## src/rtl/button_conditioner.sv

```systemverilog
// Two-button front end: 2-flop sync, tick-based debounce FSM per pin, press pulses, up-over-down priority.
// Optional long-hold pulse per button is compiled in when BUTTON_LONG_PRESS_EN is defined.
module button_conditioner #(
    parameter int DEBOUNCE_TICKS = 4,
    parameter int LONG_TICKS     = 200
) (
    input  logic       clk,
    input  logic       rst_n,
    input  logic       countdown_en,
    input  logic       btn_up_raw,
    input  logic       btn_down_raw,
    output logic       button_up,
    output logic       button_down,
    output logic       up_press,
    output logic       down_press,
    output logic [1:0] long_press
);

    localparam logic [1:0] ST_IDLE      = 2'd0;
    localparam logic [1:0] ST_ARM_PRESS = 2'd1;
    localparam logic [1:0] ST_PRESSED   = 2'd2;
    localparam logic [1:0] ST_ARM_REL   = 2'd3;

    localparam logic [3:0] C_DEB_LOAD = 4'(DEBOUNCE_TICKS - 1);

    if ((DEBOUNCE_TICKS < 1) || (DEBOUNCE_TICKS > 15) ||
        (LONG_TICKS < 1) || (LONG_TICKS > 255)) begin : g_bad_cfg
        $error("button_conditioner: parameter out of range");
    end

    logic [1:0] r_sync1;
    logic [1:0] r_sync2;
    logic [1:0] w_lvl;
    logic [1:0] w_lvl_nxt;
`ifdef BUTTON_LONG_PRESS_EN
    logic [1:0] w_long;
`endif

    // two-flop synchroniser on the raw pins, bit 0 = up, bit 1 = down
    always_ff @(posedge clk or negedge rst_n) begin
        if (!rst_n) begin
            r_sync1 <= 2'b00;
            r_sync2 <= 2'b00;
        end else begin
            r_sync1 <= {btn_down_raw, btn_up_raw};
            r_sync2 <= r_sync1;
        end
    end

    for (genvar gi = 0; gi < 2; gi++) begin : g_btn
        logic       w_s;
        logic [1:0] r_state;
        logic [1:0] w_state_nxt;
        logic [3:0] r_cnt;
        logic [3:0] w_cnt_nxt;
        logic       r_lvl;
        logic       w_lvl_b_nxt;

        assign w_s = r_sync2[gi];

        // debounce FSM next-state; a synchronised input change beats a same-cycle tick
        always_comb begin
            w_state_nxt = r_state;
            w_cnt_nxt   = r_cnt;
            w_lvl_b_nxt = r_lvl;
            case (r_state)
                ST_IDLE: begin
                    w_lvl_b_nxt = 1'b0;
                    if (w_s) begin
                        w_cnt_nxt   = C_DEB_LOAD;
                        w_state_nxt = ST_ARM_PRESS;
                    end else begin
                        w_state_nxt = ST_IDLE;
                    end
                end
                ST_ARM_PRESS: begin
                    w_lvl_b_nxt = 1'b0;
                    if (!w_s) begin
                        w_state_nxt = ST_IDLE;
                    end else if (countdown_en && (r_cnt == 4'd0)) begin
                        w_state_nxt = ST_PRESSED;
                        w_lvl_b_nxt = 1'b1;
                    end else if (countdown_en) begin
                        w_cnt_nxt = r_cnt - 4'd1;
                    end else begin
                        w_state_nxt = ST_ARM_PRESS;
                    end
                end
                ST_PRESSED: begin
                    w_lvl_b_nxt = 1'b1;
                    if (!w_s) begin
                        w_cnt_nxt   = C_DEB_LOAD;
                        w_state_nxt = ST_ARM_REL;
                    end else begin
                        w_state_nxt = ST_PRESSED;
                    end
                end
                ST_ARM_REL: begin
                    w_lvl_b_nxt = 1'b1;
                    if (w_s) begin
                        w_state_nxt = ST_PRESSED;
                    end else if (countdown_en && (r_cnt == 4'd0)) begin
                        w_state_nxt = ST_IDLE;
                        w_lvl_b_nxt = 1'b0;
                    end else if (countdown_en) begin
                        w_cnt_nxt = r_cnt - 4'd1;
                    end else begin
                        w_state_nxt = ST_ARM_REL;
                    end
                end
                default: begin
                    w_state_nxt = ST_IDLE;
                    w_cnt_nxt   = 4'd0;
                    w_lvl_b_nxt = 1'b0;
                end
            endcase
        end

        // debounce FSM state, countdown and registered level
        always_ff @(posedge clk or negedge rst_n) begin
            if (!rst_n) begin
                r_state <= ST_IDLE;
                r_cnt   <= 4'd0;
                r_lvl   <= 1'b0;
            end else begin
                r_state <= w_state_nxt;
                r_cnt   <= w_cnt_nxt;
                r_lvl   <= w_lvl_b_nxt;
            end
        end

        assign w_lvl[gi]     = r_lvl;
        assign w_lvl_nxt[gi] = w_lvl_b_nxt;

`ifdef BUTTON_LONG_PRESS_EN
        localparam logic [7:0] C_LONG    = 8'(LONG_TICKS);
        localparam logic [7:0] C_LONG_M1 = 8'(LONG_TICKS - 1);

        logic       w_held;
        logic [7:0] r_hold;
        logic       r_long;

        assign w_held = (r_state == ST_PRESSED) || (r_state == ST_ARM_REL);

        // hold counter saturates at LONG_TICKS so the pulse fires once per press
        always_ff @(posedge clk or negedge rst_n) begin
            if (!rst_n) begin
                r_hold <= 8'd0;
                r_long <= 1'b0;
            end else if (!w_held) begin
                r_hold <= 8'd0;
                r_long <= 1'b0;
            end else if (countdown_en && (r_hold != C_LONG)) begin
                r_hold <= r_hold + 8'd1;
                r_long <= (r_hold == C_LONG_M1);
            end else begin
                r_hold <= r_hold;
                r_long <= 1'b0;
            end
        end

        assign w_long[gi] = r_long;
`endif
    end

    logic r_button_down;
    logic r_up_d;
    logic r_down_d;
    logic r_up_press;
    logic r_down_press;

    // masked down level and registered rising-edge pulses on both visible levels
    always_ff @(posedge clk or negedge rst_n) begin
        if (!rst_n) begin
            r_button_down <= 1'b0;
            r_up_d        <= 1'b0;
            r_down_d      <= 1'b0;
            r_up_press    <= 1'b0;
            r_down_press  <= 1'b0;
        end else begin
            r_button_down <= w_lvl_nxt[1] & ~w_lvl_nxt[0];
            r_up_d        <= w_lvl[0];
            r_down_d      <= r_button_down;
            r_up_press    <= w_lvl[0] & ~r_up_d;
            r_down_press  <= r_button_down & ~r_down_d;
        end
    end

    assign button_up   = w_lvl[0];
    assign button_down = r_button_down;
    assign up_press    = r_up_press;
    assign down_press  = r_down_press;
`ifdef BUTTON_LONG_PRESS_EN
    assign long_press  = w_long;
`else
    assign long_press  = 2'b00;
`endif

endmodule

```

## config.mk

```make
export PLATFORM = asap7
export DESIGN_NAME = button_conditioner
export DESIGN_NICKNAME = d
export VERILOG_FILES = /design/src/rtl/button_conditioner.sv
export SDC_FILE = /design/constraint.sdc
export NUM_CORES = 1
export LEC_CHECK = 0
export BUFFER_PORTS_ARGS = -buffer_cell BUFx2_ASAP7_75t_R
export CAP_MARGIN = 20
export CORE_MARGIN = 2
export CORE_UTILIZATION = 57
export CORNER = TC
export DETAILED_ROUTE_END_ITERATION = 8
export PLACE_DENSITY = 0.79
export SETUP_SLACK_MARGIN = 40.0
export SLEW_MARGIN = 20
export SYNTH_ARGS = -nofsm -noshare
export SYNTH_HDL_FRONTEND = slang
export SYNTH_SLANG_ARGS = --single-unit
```

## constraint.sdc

```tcl
# times in ps, capacitances in fF
create_clock -name clk -period 231 [get_ports clk]
set_input_delay 11.55 -clock clk [delete_from_list [all_inputs] [get_ports clk]]
set_output_delay 11.55 -clock clk [all_outputs]
set_load 2 [all_outputs]
```

Word level (Yosys, flattened, before mapping):

Cells that the tools add are included.

* output and inout bits: 6
* register bits: 22
* bits in latches: 0
* memories: 0
* RAM bits: 0
* memory bits (read-only): 0
* input port bits: 5

* multiplexer cells: 40
* shift operators: 0
* magnitude comparators: 0
* divide/modulo/power cells: 0
* eq/ne operators: 18
* bitwise gates (word level): 6
* reductions and logical operators: 10
* multiply operators: 0
* add/subtract/negate cells: 2

Operator list (count)
* 4-bit 2-to-1 mux: 12
* 4-bit case mux with 4 select lines: 2
* 2-bit 2-to-1 mux: 10
* 2-bit inequality test, second input constant: 8
* 4-bit inequality test, second input constant: 4
* 2-bit case mux with 4 select lines: 2
* 1-bit 2-to-1 mux: 12
* 2-bit == test, second input constant: 4
* 4-bit logical NOT: 2
* 1-bit case mux with 4 select lines: 2
* 4-bit AND reduction: 2
* 4-bit by 1-bit subtractor with 4-bit output, second input constant: 2
* 2-bit by 1-bit == test with 1-bit output, second input constant: 2
* 2-bit logical NOT: 2
* 2-bit AND reduction: 2
* 1-bit AND: 3
* 1-bit NOT: 3
* 1-bit logical AND: 2

Logic depth before layout (Yosys ltp):

Gate-level depths: netlist (run 1).

* word-level depth: 7
* mapped depth: 4
* gate-level depth less buffers: 4

Least setup slack after synthesis (run 1):

Ideal clock, no wire load.

* kind: reg2reg
* start: reg g_btn[0].r_cnt[1]
* end: reg r_button_down, in the netlist button_down
* data required time: 202.5 ps
* data arrival time: 180.6 ps
* path buffers: 0
* stages on the path, launching flop included: 5
* setup slack: 21.9 ps
* library setup time: 28.5 ps
* cells stage by stage: DFFASRHQNx1 -> AND4x1 -> AND4x2 -> AOI21x1 -> AOI211x1

* cells in the longest elaborated chain, start to end: 7
* elaborated cells between the ends (all ways): 9
* classes of those cells: 5 x mux; 2 x bitwise; 2 x reduce/logical

Ends and longest elaborated chain
* start: declaration: line 54 `logic [3:0] r_cnt;`
* start signal: assignment: line 127 `r_cnt <= w_cnt_nxt;`
* 4-bit logical NOT *: line 80, 102
* 1-bit logical AND *: line 80, 102
* 1-bit 2-to-1 mux (on tied branches): line 102, 80
* 1-bit 2-to-1 mux (on tied branches): line 100, 78
* 1-bit case mux with 4 select lines *: line 66 `case (r_state)`
* named net g_btn[0].w_lvl_b_nxt: line 57 `logic w_lvl_b_nxt;`
* 1-bit NOT *: line 181 `r_button_down <= w_lvl_nxt[1] & ~w_lvl_nxt[0];`
* 1-bit AND *: line 181
* end signal: assignment: line 181
* end: declaration: line 166 `logic r_button_down;`

The timed path passes the listed nets; every way through them passes the cells marked *.
A chain may end at the register's enable or synchronous reset.

Worst setup path after layout (run 1):

* start: reg g_btn[1].r_cnt[2]
* end: reg r_button_down, in the netlist button_down

* cells in the longest elaborated chain, start to end: 6
* elaborated cells between the ends (all ways): 8
* classes of those cells: 5 x mux; 1 x bitwise; 2 x reduce/logical

Ends and longest elaborated chain (line)
* start: declaration: 54
* start signal: assignment: 127
* 4-bit logical NOT *: 80, 102
* 1-bit logical AND *: 80, 102
* 1-bit 2-to-1 mux (on tied branches): 102, 80
* 1-bit 2-to-1 mux (on tied branches): 100, 78
* 1-bit case mux with 4 select lines *: 66
* 1-bit AND *: 181

Every way passes the cells marked *; elsewhere a longest branch is shown, timed or not.

==> metrics.md, run 1 <==
| Metric | Value |
|---|---|
| Status | finished clean |
| Io pins | 11 |
| Chip width | 9.05 µm |
| Pins Over Slew Limit | 0 |
| Vias | 945 |
| P&R area growth vs syn | 30.7% |
| Slew HR | 0.713 |
| Row Count | 18 |
| Die area | 81.8 µm² |
| YS warnings | 1 |
| Synth area leaders | DFFASRHQNx1, AOI21x1, INVx1, AND2x2, OA21x2 |
| Die span in y | 9.05 µm |
| GP Congestion | 0.515 |
| Starting Density | 0.601 |
| Post-Route WL | 241 µm |
| Critical Path RT | 258 ps |
| Post-Place Worst Slack | 21.7 ps |
| Min Tclk post-route | 200 ps |
| DRT iter0 DRCs | 10 |
| H-tree Lvls | 1 |
| Dpl hpwl | 170 µm |
| Reg2reg end | button_down |
| Final hold viol count | 0 |
| Final #Nets | 148 |
| Min-Delay Path Class | primary input to async pin |
| Max-cap check violation count | 0 |
| IO Port Bufs | 8 |
| Setup violations, final | 0 |
| CP Launch Point | g_btn[1].r_cnt[2] |
| CP Data Arrival Time | 227 ps |
| Worst IR Drop VDD | 8370 µV |
| Post-Syn Instances | 89 |
| DR WL M3 | 131 µm |
| Largest net degree at the start of global routing | 23 |
| Sequential share of the synthesized area | 0.574 |
| First-pass GRT wire length | 384 µm |
| TritonCTS Buffers | 3 |
| Skew-Pair Late Insertion Delay | 46 ps |
| Largest area contributor in the netlist | DFFASRHQNx1 |
| Max Freq | 5.01 GHz |
| Final Worst Setup Slack | 31.4 ps |
| Netlist cell types | 28 |
| Initial DRT Pass Iterations | 2 |
| CTS max path bufs | 2 |
| DP Area | 17.1 µm² |
| Commonest non-fill, non-tap cells in the layout | DFFASRHQNx1, TIEHIx1, BUFx2 |
| Antenna viol nets, final | 0 |
| Reg2Reg Setup Slack | 31 ps |
| M4 WL post-DR | 20 µm |
| Gr usage total | 0.0365 |
| RSZ-0062 raised after global routing | true |
| # DRC | 0 |
| Final Skew | 3.83 ps |
| LEAKAGE | 13.1 nW |
| Worst setup EP type | register |
| Final instance area | 19.0 µm² |
| Non-filler cells, final | 177 |
| Core area | 24.1 µm² |
| Worst R2R Start | g_btn[1].r_cnt[2] |
| N_diodes | 0 |
| Worst slew pin tran | 91.9 ps |
| Avg Synthesized Cell Area | 0.163 µm² |
| Worst-path clk slew | 33 ps |
| Placed cells | 154 |
| CTS tree | done |
| Pwr dens | 19200 nW/µm² |
| Clk root buf | BUFx2 |
| Seq cells post-synth | 22 |
| Share of layout cells above drive strength 1 | 0.390 |
| Final TNS setup | 0 ps |
| Share of the synthesized area in the top cell type | 0.574 |
| DR vias/cell | 5.34 |
| Vias in the first global route | 926 |
| Sink Count | 22 |
| WS Path Type | register to register |
| Cell area after synthesis | 14.5 µm² |
| Critical path peak fanout | 4 |
| Startpoint Class | register |
| WL M2 | 81 µm |
| Depth of the most critical reg-to-reg path | 4 |
| Period utilization | 0.864 |
| Wire length per cell | 1.36 µm |
| Gr ovfl total | 0 |
-- logic make-up after synthesis --
| kind of cell | count (synthesis) | share of synthesized area |
|---|---|---|
| AND/OR/NAND/NOR | 27 | 0.190 |
| flip-flops | 22 | 0.574 |
| XOR/XNOR | 3 | 0.0331 |
| AO/OA/AOI/OAI | 17 | 0.138 |
| other | 2 | 0.00602 |
| buffers and inverters | 18 | 0.0592 |
-- metal layers --
layer	vias up	GRT usage	part of all wire
M1	367	-	-
M2	523	0.0681	0.34
M3	46	0.0821	0.54
M4	9	0.0128	0.083
M5	0	0.0135	0.033
M6	0	0	0
M7	-	0	0
-- cell usage after synthesis --
cell type / n
AND2x2: 7
AND3x1: 3
AND3x4: 1
AND4x1: 3
AND4x2: 2
AO21x1: 1
AO22x1: 1
AO32x1: 1
AOI211x1: 1
AOI21x1: 7
BUFx2: 2
DFFASRHQNx1: 22
INVx1: 15
INVx2: 1
NAND2x1: 2
NAND3x1: 1
NOR2x1: 4
NOR2x2: 1
OA21x2: 4
OA22x2: 1
OAI21x1: 1
OR2x4: 1
OR3x1: 1
OR4x1: 1
TIEHIx1: 1
TIELOx1: 1
XNOR2x2: 1
XOR2x2: 2
-- per-stage QoR --
step           hold WS (ps)  total power (W)  utilization
4_1_cts                1.81         0.000358        0.768
2_1_floorplan         -9.61         0.000275            -
3_5_place_dp           17.1         0.000301        0.709
6_report               1.15         0.000365        0.786
5_1_grt                3.42         0.000377        0.786
3_3_place_gp           17.1         0.000298        0.709
-- layout make-up --
cell class / count / area [µm²]
Multi-Input combinational cell: 47 / 5.31
Inverter: 16 / 0.714
Timing Repair Buffer: 29 / 2.30
Tie cell: 24 / 1.05
Sequential cell: 22 / 8.34
Fill cell: 123 / 5.16
Clock buffer: 3 / 0.219
Tap cell: 36 / 1.05
-- worst max path at each step --
stage,to,slack (ps),cells after the start
floorplan,button_down,25,4
global placement,button_down,26,4
detailed placement,button_down,22,4
CTS,button_down,27,4
global route,button_down,26,4
finish,button_down,31,4
-- power by group --
part / total [W] / leakage (nW) / internal, W / switching (W)
Clock: 0.0000440 / 0.205 / 0.0000136 / 0.0000303
Sequential: 0.000159 / 3.79 / 0.000137 / 0.0000214
Combinational: 0.000163 / 9.13 / 0.0000813 / 0.0000813
-- worst max-delay path, stage by stage (launching register included) --
cell and delay (ps):
DFFASRHQNx1 71, AND4x1 42, AND3x4 36, NOR2x2 14, AOI211x1 17
-- flip-flops by register name, summed over array words and instances, names as in the netlist --
name,flops
g_btn.r_cnt,8
g_btn.r_state,4
r_down_d,1
r_sync2,2
button_up,1
up_press,1
down_press,1
r_up_d,1
button_down,1
r_sync1,2
-- repair_timing --
item                       in CTS  in global routing
pin swaps                       4                  5
setup buffers                   7                  5
hold buffers                    8                  0
setup endpoints to repair       6                  7
hold endpoints to repair       24                  0
gates resized for setup         1                  0
Power figures use the tool's default switching activity.
==> inputs of run 2 (changes only) <==
--- a/config.mk
+++ b/config.mk
@@ -11,7 +11,7 @@
 export CORE_UTILIZATION = 57
 export CORNER = TC
 export DETAILED_ROUTE_END_ITERATION = 8
-export PLACE_DENSITY = 0.79
+export PLACE_DENSITY = 0.84
 export SETUP_SLACK_MARGIN = 40.0
 export SLEW_MARGIN = 20
 export SYNTH_ARGS = -nofsm -noshare
==> run 2 against run 1 <==
The flow now finishes with violations (negative hold slack). Flip-flop and latch count stayed put. Highest routed layer unchanged. Worst setup slack got worse by 5.9 ps. Clock skew rose by 0.35 ps. Combinational power hardly changed. Critical endpoint unchanged. Utilization increased by 1.1 points. Final cell count rose by 1.1%.
==> metrics.md, run 2 (synthesis gave the netlist of run 1 again) <==
| Metric | Value |
|---|---|
| Setup violations, final | 0 (unchanged) |
| Sink Count | 22 (unchanged) |
| GP Congestion | 0.518 (was 0.515) |
| Combinational Power Share | 0.428 (was 0.445) |
| DR WL M3 | 128 µm (was 131 µm) |
| First-pass GRT wire length | 410 µm (was 384 µm) |
| Fillers | 102 (was 123) |
| WS Path Type | register to register (unchanged) |
| CTS max path bufs | 2 (unchanged) |
| Row Count | 18 (unchanged) |
| Setup crit end | button_down (unchanged) |
| TritonCTS Buffers | 3 (unchanged) |
| M4 WL post-DR | 29 µm (was 20 µm) |
| Reg2Reg Setup Slack | 25 ps (was 31 ps) |
| Hold slack | -0.145 ps (was 1.15 ps) |
| Starting Density | 0.601 (unchanged) |
| Status | finished with violations (was finished clean) |
| Post-Route WL | 248 µm (was 241 µm) |
| DRT iter0 DRCs | 17 (was 10) |
| Pwr dens | 20100 nW/µm² (was 19200 nW/µm²) |
| Skew-Pair Late Insertion Delay | 48 ps (was 46 ps) |
| Slew HR | 0.718 (was 0.713) |
| Min Tclk post-route | 206 ps (was 200 ps) |
| Dpl hpwl | 164 µm (was 170 µm) |
| IO Port Bufs | 8 (unchanged) |
| Critical Path RT | 260 ps (was 258 ps) |
| Vias in the first global route | 905 (was 926) |
| Clk root buf | BUFx2 (unchanged) |
| Vias | 973 (was 945) |
| Sw Ratio | 0.355 (was 0.364) |
| Largest register by flop count | g_btn.r_cnt (unchanged) |
| Final TNS setup | 0 ps (unchanged) |
| WL M2 | 81 µm (unchanged) |
| Io pins | 11 (unchanged) |
| Worst slew pin tran | 90.2 ps (was 91.9 ps) |
| Power Internal | 0.000250 W (was 0.000232 W) |
| Uppermost layer routed | M5 (unchanged) |
| DP Area | 17.2 µm² (was 17.1 µm²) |
| Max Freq | 4.86 GHz (was 5.01 GHz) |
| Worst R2R Start | g_btn[0].r_cnt[1] (was g_btn[1].r_cnt[2]) |
| Pins Over Slew Limit | 0 (unchanged) |
| Min-Delay Path Class | primary input to async pin (unchanged) |
| Worst setup EP type | register (unchanged) |
| Period utilization | 0.890 (was 0.864) |
| Critical path peak fanout | 4 (unchanged) |
| N_diodes | 0 (unchanged) |
| Initial DRT Pass Iterations | 3 (was 2) |
| Max-cap check violation count | 0 (unchanged) |
| Worst-path clk slew | 36 ps (was 33 ps) |
| Clock Power Share | 0.156 (was 0.120) |
| CTS tree | done (unchanged) |
| Final Skew | 4.18 ps (was 3.83 ps) |
| CP Launch Point | g_btn[0].r_cnt[1] (was g_btn[1].r_cnt[2]) |
| P&R area growth vs syn | 32.6% (was 30.7%) |
| Commonest non-fill, non-tap cells in the layout | DFFASRHQNx1, TIEHIx1, BUFx2 (unchanged) |
| Startpoint Class | register (unchanged) |
| Depth of the most critical reg-to-reg path | 4 (unchanged) |
| Max reg flops | 8 (unchanged) |
| Gr ovfl total | 0 (unchanged) |
| Wire length per cell | 1.39 µm (was 1.36 µm) |
| # DRC | 0 (unchanged) |
| Chip width | 9.05 µm (unchanged) |
| Final #Nets | 149 (was 148) |
| Final hold viol count | 2 (was 0) |
| Worst IR Drop VDD | 9370 µV (was 8370 µV) |
| LEAKAGE | 13.7 nW (was 13.1 nW) |
| Share of layout cells above drive strength 1 | 0.406 (was 0.390) |
| Net Switching | 0.000138 W (was 0.000133 W) |
| Top Registers | g_btn.r_cnt x8, g_btn.r_state x4 (unchanged) |
| Die span in y | 9.05 µm (unchanged) |
| CP Data Arrival Time | 235 ps (was 227 ps) |
| Core area | 24.1 µm² (unchanged) |
| Sequential power share | 0.415 (was 0.434) |
| DR vias/cell | 5.44 (was 5.34) |
| Final instance area | 19.3 µm² (was 19.0 µm²) |
| RSZ-0062 raised after global routing | true (unchanged) |
| Largest net degree at the start of global routing | 23 (unchanged) |
| Gr usage total | 0.0398 (was 0.0365) |
| Failing checks | negative hold slack |
| H-tree Lvls | 1 (unchanged) |
| Antenna viol nets, final | 0 (unchanged) |
| Reg2reg end | button_down (unchanged) |
| Die area | 81.8 µm² (unchanged) |
run 2: cell types whose count changed in the layout (fill, tap and decap cells not counted), sizes merged:
| cell | delta |
|---|---|
| BUF | +2 |
run 2: cell type report:
cell class / count / area [µm²] / area share
inverters: 16 / 0.714 / 0.0371
clock buffers: 4 / 0.394 / 0.0204
multi-input cells: 47 / 5.32 / 0.276
repair buffers: 30 / 2.39 / 0.124
tie cells: 24 / 1.05 / 0.0545
flip-flops and latches: 22 / 8.34 / 0.433
well taps: 36 / 1.05 / 0.0545
run 2: metal layers:
metal | vias up | track usage
M3 | 57 | 0.0802
M2 | 534 | 0.0805
M1 | 370 | -
M6 | 0 | 0
M7 | - | 0
M4 | 12 | 0.0175
M5 | 0 | 0.0166
run 2: through the flow:
step                cells  setup slack [ps]   util  total power, W  hold WS (ps)
floorplan             111              24.7      -        0.000275         -9.61
detailed placement    155              16.4  0.713        0.000301          17.1
CTS                   176              33.5  0.786        0.000375         0.192
global route          179              23.2  0.798        0.000401         0.290
global placement      155              21.5  0.713        0.000297          17.1
finish                179              25.4  0.798        0.000387        -0.145
run 2: power groups by stage:
stage	clock network, W	logic [W]	registers, W
after floorplan	0	0.000109	0.000166
after global placement	0	0.000130	0.000167
after detailed placement	0	0.000133	0.000168
after CTS	0.0000610	0.000154	0.000160
after global routing	0.0000643	0.000173	0.000163
final	0.0000606	0.000166	0.000161
run 2: critical path: stages, from the launching register on:
cell         delay [ps]
DFFASRHQNx1          75
AND4x1               41
AND4x2               40
AOI21x1              14
AOI211x1             16
run 2: worst min-delay path by stage:
stage / from / slack (ps) / endpoint
floorplan: rst_n / -10 / button_down
CTS: rst_n / 0.2 / g_btn[1].r_cnt[3]
finish: rst_n / -0.1 / r_up_d
global placement: btn_down_raw / 17 / r_sync1[1]
global route: rst_n / 0.3 / g_btn[1].r_cnt[3]
detailed placement: btn_up_raw / 17 / r_sync1[0]
run 2: timing repair:
item                                   CTS  global route
resized for setup                        0             2
hold buffers                             8             0
setup buffers                            9             3
endpoints found under the hold margin   24             0
setup endpoints to repair                7             7
pin swaps                                5             1
